**config.mk**
```make
export PLATFORM = asap7
export DESIGN_NAME = pezaris_seq_mult_ctrl
export DESIGN_NICKNAME = d
export VERILOG_FILES = /design/src/rtl/pezaris_seq_mult_ctrl.sv
export SDC_FILE = /design/constraint.sdc
export NUM_CORES = 1
export LEC_CHECK = 0
export BUFFER_PORTS_ARGS = -buffer_cell BUFx2_ASAP7_75t_R
export CAP_MARGIN = 20
export CORE_ASPECT_RATIO = 0.5
export CORE_MARGIN = 1.5
export CORE_UTILIZATION = 45
export CORNER = WC
export DETAILED_ROUTE_END_ITERATION = 10
export PLACE_DENSITY_LB_ADDON = 0.08
export RECOVER_POWER = 50
export SYNTH_ARGS = -nofsm -noshare
export SYNTH_HDL_FRONTEND = slang
export SYNTH_SLANG_ARGS = --single-unit
```
**constraint.sdc**
```tcl
# times in ps, capacitances in fF
create_clock -name clk -period 780 [get_ports clk]
set_input_delay 156 -clock clk [delete_from_list [all_inputs] [get_ports clk]]
set_output_delay 156 -clock clk [all_outputs]
set_load 0.5 [all_outputs]
```
**src/rtl/pezaris_seq_mult_ctrl.sv**
```systemverilog
// Iterative signed multiplier: one Pezaris carry-save row reused WIDTH times, then a resolve add.
// Optional performance counters are enabled with `define PEZARIS_PERF_EN.
module pezaris_seq_mult_ctrl #(
  parameter int unsigned WIDTH = 8
) (
  input  logic                 clk,
  input  logic                 rst,
  input  logic                 in_valid,
  output logic                 in_ready,
  input  logic [WIDTH-1:0]     a,
  input  logic [WIDTH-1:0]     b,
  output logic                 out_valid,
  input  logic                 out_ready,
  output logic [2*WIDTH-1:0]   p,
`ifdef PEZARIS_PERF_EN
  output logic [31:0]          op_count,
  output logic [31:0]          busy_cycles,
`endif
  output logic                 busy
);

  localparam int unsigned PW = 2 * WIDTH;
  localparam int unsigned CW = (WIDTH > 2) ? $clog2(WIDTH) : 1;

  typedef enum logic [1:0] {
    IDLE    = 2'd0,
    ROW     = 2'd1,
    RESOLVE = 2'd2,
    DONE    = 2'd3
  } state_t;

  state_t          state, next_state;
  logic [WIDTH-1:0] a_q, b_q;
  logic [CW-1:0]   cnt;
  logic [PW-1:0]   sum_q, carry_q;
  logic [PW-1:0]   term, row_x, sum_n, carry_n;
  logic            row_cin;
  logic            accept, last_row, release_out;

  assign accept      = (state == IDLE) && in_valid && in_ready;
  assign last_row    = (cnt == CW'(WIDTH - 1));
  assign release_out = (state == DONE) && out_ready;

  // Next-state decode.
  always_comb begin
    next_state = state;
    case (state)
      IDLE:    if (accept) next_state = ROW;
      ROW:     if (last_row) next_state = RESOLVE;
      RESOLVE: next_state = DONE;
      DONE:    if (out_ready) next_state = IDLE;
      default: next_state = IDLE;
    endcase
  end

  // Carry-save row: the sign row adds ~(term<<i) and injects the +1 at carry bit 0.
  always_comb begin
    term    = {{WIDTH{a_q[WIDTH-1]}}, a_q} & {PW{b_q[cnt]}};
    row_x   = term << cnt;
    row_cin = 1'b0;
    if (last_row) begin
      row_x   = ~row_x;
      row_cin = 1'b1;
    end
    sum_n   = sum_q ^ carry_q ^ row_x;
    carry_n = {((sum_q & carry_q) | (sum_q & row_x) | (carry_q & row_x)), row_cin} >> 0 == '0
              ? '0 : PW'({((sum_q & carry_q) | (sum_q & row_x) | (carry_q & row_x)), row_cin});
  end

  always_ff @(posedge clk) begin
    if (rst) begin
      state     <= IDLE;
      in_ready  <= 1'b1;
      out_valid <= 1'b0;
      busy      <= 1'b0;
    end else begin
      state     <= next_state;
      in_ready  <= (next_state == IDLE);
      out_valid <= (next_state == DONE);
      busy      <= (next_state != IDLE);
    end
  end

  // Operand capture, row sequencing and the final resolve add.
  always_ff @(posedge clk) begin
    if (rst) begin
      a_q     <= '0;
      b_q     <= '0;
      cnt     <= '0;
      sum_q   <= '0;
      carry_q <= '0;
      p       <= '0;
    end else begin
      case (state)
        IDLE: if (accept) begin
          a_q     <= a;
          b_q     <= b;
          cnt     <= '0;
          sum_q   <= '0;
          carry_q <= '0;
        end
        ROW: begin
          sum_q   <= sum_n;
          carry_q <= carry_n;
          if (!last_row) cnt <= cnt + CW'(1);
        end
        RESOLVE: p <= sum_q + carry_q;
        default: ;
      endcase
    end
  end

`ifdef PEZARIS_PERF_EN
  // Completed-product and busy-cycle counters, wrapping modulo 2^32.
  always_ff @(posedge clk) begin
    if (rst) begin
      op_count    <= '0;
      busy_cycles <= '0;
    end else begin
      if (release_out) op_count <= op_count + 32'd1;
      if (busy)        busy_cycles <= busy_cycles + 32'd1;
    end
  end
`else
  logic unused_release;
  assign unused_release = release_out;
`endif

endmodule

```
After elaboration in Yosys (flattened, before gate mapping)
Index checks and enable logic that the tools add are counted.
- bits of input ports: 20
- logic and storage cells: 55
- output and inout port bits: 19
- bits in registers: 72
- shift operators: 1
- reductions and logical operators: 10
- multiplexer cells: 15
- $add $sub $neg: 2
- bitwise logic cells: 9
- order comparisons: 1
- equality and inequality tests: 7
- operators with widths (cell ; number):
    $and A16 B16 Y16 ; 4
    $pmux W16 S2 ; 2
    $mux W16 ; 3
    $or A16 B16 Y16 ; 2
    $xor A16 B16 Y16 ; 2
    $logic_not A17 Y1 ; 1
    $add A16 B16 Y16 ; 1
    $not A16 Y16 ; 1
    $shl A16 B3 Y16 ; 1
    $pmux W2 S4 ; 1
    $eq A2 B2 Y1 const B ; 3
    $mux W2 ; 3
    $mux W3 ; 2
    $pmux W3 S2 ; 1
    $logic_not A2 Y1 ; 2
    $lt A3 B4 Y1 const B ; 1
    $ne A2 B2 Y1 const B ; 2
    $reduce_and A2 Y1 ; 2
    $reduce_bool A2 Y1 ; 2
    $add A3 B1 Y3 const B ; 1
    $bmux W1 S3 ; 1
    $eq A3 B3 Y1 const B ; 1
    $reduce_and A3 Y1 ; 1
    $eq A2 B1 Y1 const B ; 1
    2 further kinds ; 4

Logic depth before layout (Yosys ltp)
- word-level depth: 12
- mapped depth: 14
- gate-level depth less buffers: 13

Worst setup path after synthesis
Ideal clock, no wire load.
- path type: register to register
- start point: reg carry_q[0]
- end point: reg p[15]
- clock period less this slack: 735.5 ps
- path slack: 44.5 ps
- library setup time: 27.6 ps
- path buffers: 1
- required time: 752.4 ps
- arrival: 707.9 ps
- stages on the path, launching flop included: 15
- path through: DFFHQNx1 OR2x2 FAx1 INVx1 MAJx2 MAJx2 OA211x2 OA21x2 MAJx2 MAJx2 FAx1 XNOR2x2 XNOR2x2 OA211x2 BUFx2
- longest elaborated chain between the ends: 1
- RTL lines (element ; RTL line ; text):
    start, declared ; 35 ; logic [PW-1:0] sum_q, carry_q;
    start signal, assigned ; 104 ; carry_q <= carry_n;
    $add A16 B16 Y16 ; 107 ; RESOLVE: p <= sum_q + carry_q;
    end signal, assigned ; 107 ;
    end, declared ; 14 ; output logic [2*WIDTH-1:0] p,
Every way passes these cells.
A chain may end at the register's enable or synchronous reset.

Final worst setup path
- start point: reg carry_q[1]
- end point: reg p[15]
The elaborated chain is that of the path after synthesis.

==> out/qor.txt <==
Ys flop type: DFFHQNx1
Avg Synthesized Cell Area: 0.1242 sq um
CP Data Arrival Time: 778 ps
PwrDens: 2806 nW/um^2
Commonest non-fill, non-tap cell in the layout: DFFHQNx1
Worst rel slew slack: 25.02%
Clk sinks: 72
Minimum clock period after layout: 704.6 ps
Net count, final: 554
CP startpoint kind: flip-flop
Register-to-Register Path Depth: 12
Peak supply drop: 1.066 mV
Crit path cell chain: FAx1, INVx1, MAJx2, MAJx2, OA211x2, OA21x2, MAJx2, MAJx2, FAx1, XNOR2x2, XNOR2x2, OA211x2
Post-synthesis register bit count: 72
Initial DRC Count: 126
Die Ht: 11.70 microns
I/O Buffers: 38
PostCTS Resize Cnt: 0
CP max stage cell: DFFHQNx1
Avg Vias per Cell: 7.485
DRT Pass-1 Iters: 4
Antenna Violating Nets Remaining: 0
Synth async-reset ratio: 0%
F_max: 1.419 GHz
Min-Delay Startpoint: carry_q[5]
Final Max Tran Viols: 0
Commonest non-fill, non-tap cells in the layout: DFFHQNx1 (72), INVx1 (60), BUFx2 (48)
Number of global-route vias before repair: 3,906
Final setup vio count: 0
Fillcell total: 786
CP required: 854 ps
Static Leak: 915.6 nW
Hold Crit Depth: 1
YS warnings: 1
DR WL/cell: 2.196 microns
RR Startpoint: carry_q[1]
Final Hold Viols: 0
Post-Syn Area: 68.07 sq um
Cell mode on critical path: MAJx2
Final TNS setup: 0 ps
Area of the die: 238.5 sq um
Distinct cell type count after synthesis: 35
DR DRC count: 0
Flop-to-flop setup slack: 75 ps
RSZ-0062 raised after global routing: no
Global-route wire length before repair: 1992 microns
Root Buffer Master: BUFx4
Net Count, Synth: 586
Fraction of layout cells with a size suffix above 1: 37.43%
Critical path peak fanout: 5
Area grow syn2layout: 0.4713%
Core Region: 145.1 sq um
CP endpoint kind: flip-flop
# rows: 31
GR Util All Layers: 6.568%
Dpl hpwl: 945.5 microns
Min-Delay Endpoint: carry_q[5]
Final wirelength: 1280 microns
Tightest Pin Transition: 239.9 ps
Sequential area share after synthesis: 30.84%
Skew final: 7.089 ps
Die W: 20.39 microns
Status: finished, final reports clean
CTS tree: built
Vias after detailed routing: 4,364
Final period utilization: 90.33%
Slowest Stage Delay on Critical Path: 120 ps
Worst skew pair latency: 95 ps
WS Path Type: reg -> reg
Total gr overflow: 0
CTS Buffer Depth: 2
Worst-path clk slew: 40 ps
Cts hold-fix bufs: 0
IO Count: 39
Worst hold path type: reg -> reg
Largest net degree at the start of global routing: 35
Post-CTS Setup Bufs: 0
Gpl congestion: 0.5542
Initial core utilization: 46.92%
Htree depth: 3
DP Cell Count: 567
Non-Filler Instances: 583
Ant. Diodes: 0
Max-Cap Viols: 0
R2r endpoint: p[15]
TritonCTS buffer count: 9
Cells after Synth: 548
==> per-stage QoR <==
stage          setup slack [ps]  power, mW  utilization [%]  area [sq um]  hold slack, ps
3_5_place_dp              77.92     0.1302            45.79         66.44           105.3
3_3_place_gp              82.21     0.1302            45.79         66.44           106.0
6_report                  75.42     0.1919            47.14         68.39           103.9
2_1_floorplan             44.54     0.1291                -         68.07           98.03
5_1_grt                   58.32     0.1979            47.14         68.39           97.56
4_1_cts                   73.42     0.1935            47.14         68.39           102.0
==> registers in the layout, indices dropped and copies added (netlist names) <==
signal     count
cnt            3
p             16
busy           1
state          2
a_q            8
out_valid      1
sum_q         16
in_ready       1
b_q            8
carry_q       16
==> critical path: cells and delay by family, from the launching register on <==
kind | cells | cell delay, ps
adder cells (fa/ha/maj) | 6 | 288
buffers and inverters | 1 | 27
XOR/XNOR | 2 | 108
AO/OA/AOI/OAI | 3 | 139
flip-flops | 1 | 120
==> cells by family after synthesis <==
kind of cell               after synthesis  synth area share (%)
and+or+nand+nor                        111                 14.65
DFF                                     72                 30.84
buffers and inverters                  153                 14.20
AOI/OAI and AO/OA                      151                 25.12
xor gates and xnor gates                31                 7.475
adders and majority gates               30                 7.710
==> routing by layer <==
layer	track usage (%)	vias to the layer above	wire [microns]
M1	-	1711	-
M7	0	-	0
M2	17.28	2465	623
M3	11.14	167	550
M4	2.387	21	84
M6	0	0	0
M5	1.376	0	21
==> layout make-up <==
type	instances	area, sq um	area share, %
clock buffers	12	1.545	2.260
clock inverters	4	0.4082	0.5969
inverters	63	2.799	4.093
multi-input cells	323	37.41	54.70
flip-flops and latches	72	21.00	30.70
well taps	62	1.808	2.643
repair buffers	47	3.426	5.010
==> how the worst max path moves through the flow <==
stage	end	slack, ps	startpoint	cells past startpoint
floorplan	p[15]	45	carry_q[0]	14
global placement	p[15]	82	carry_q[1]	12
detailed placement	p[15]	78	carry_q[1]	12
CTS	p[15]	73	carry_q[1]	12
global route	p[15]	58	carry_q[1]	12
finish	p[15]	75	carry_q[1]	12
==> cells in the mapped netlist, drive strengths merged, types with 2 or more instances <==
cell type,n,area [sq um]
BUF,90,6.882
DFFHQN,72,21.00
INV,63,2.785
OA211,43,5.016
AO21,34,2.974
NAND2,34,2.974
AO32,25,2.916
XNOR2,21,3.485
FA,18,3.674
OA21,18,1.837
OR2,16,1.458
NOR2,14,1.225
OR3,14,1.225
AND2,12,1.050
MAJ,12,1.575
XOR2,10,1.604
AOI21,8,0.9331
AND3,7,0.6124
AND4,7,0.7144
OAI22,7,1.021
OR4,7,0.7144
OAI21,5,0.5832
AO22,3,0.3937
AO221,2,0.2916
OA31,2,0.4374
==> where the power goes <==
part	switching [mW]	total, mW	internal (mW)
combinational	0.0176	0.0330	0.0147
sequential	0.00340	0.0936	0.0900
clock	0.0336	0.0654	0.0317
total	0.0546	0.192	0.136
(Power assumes the default switching activity.)
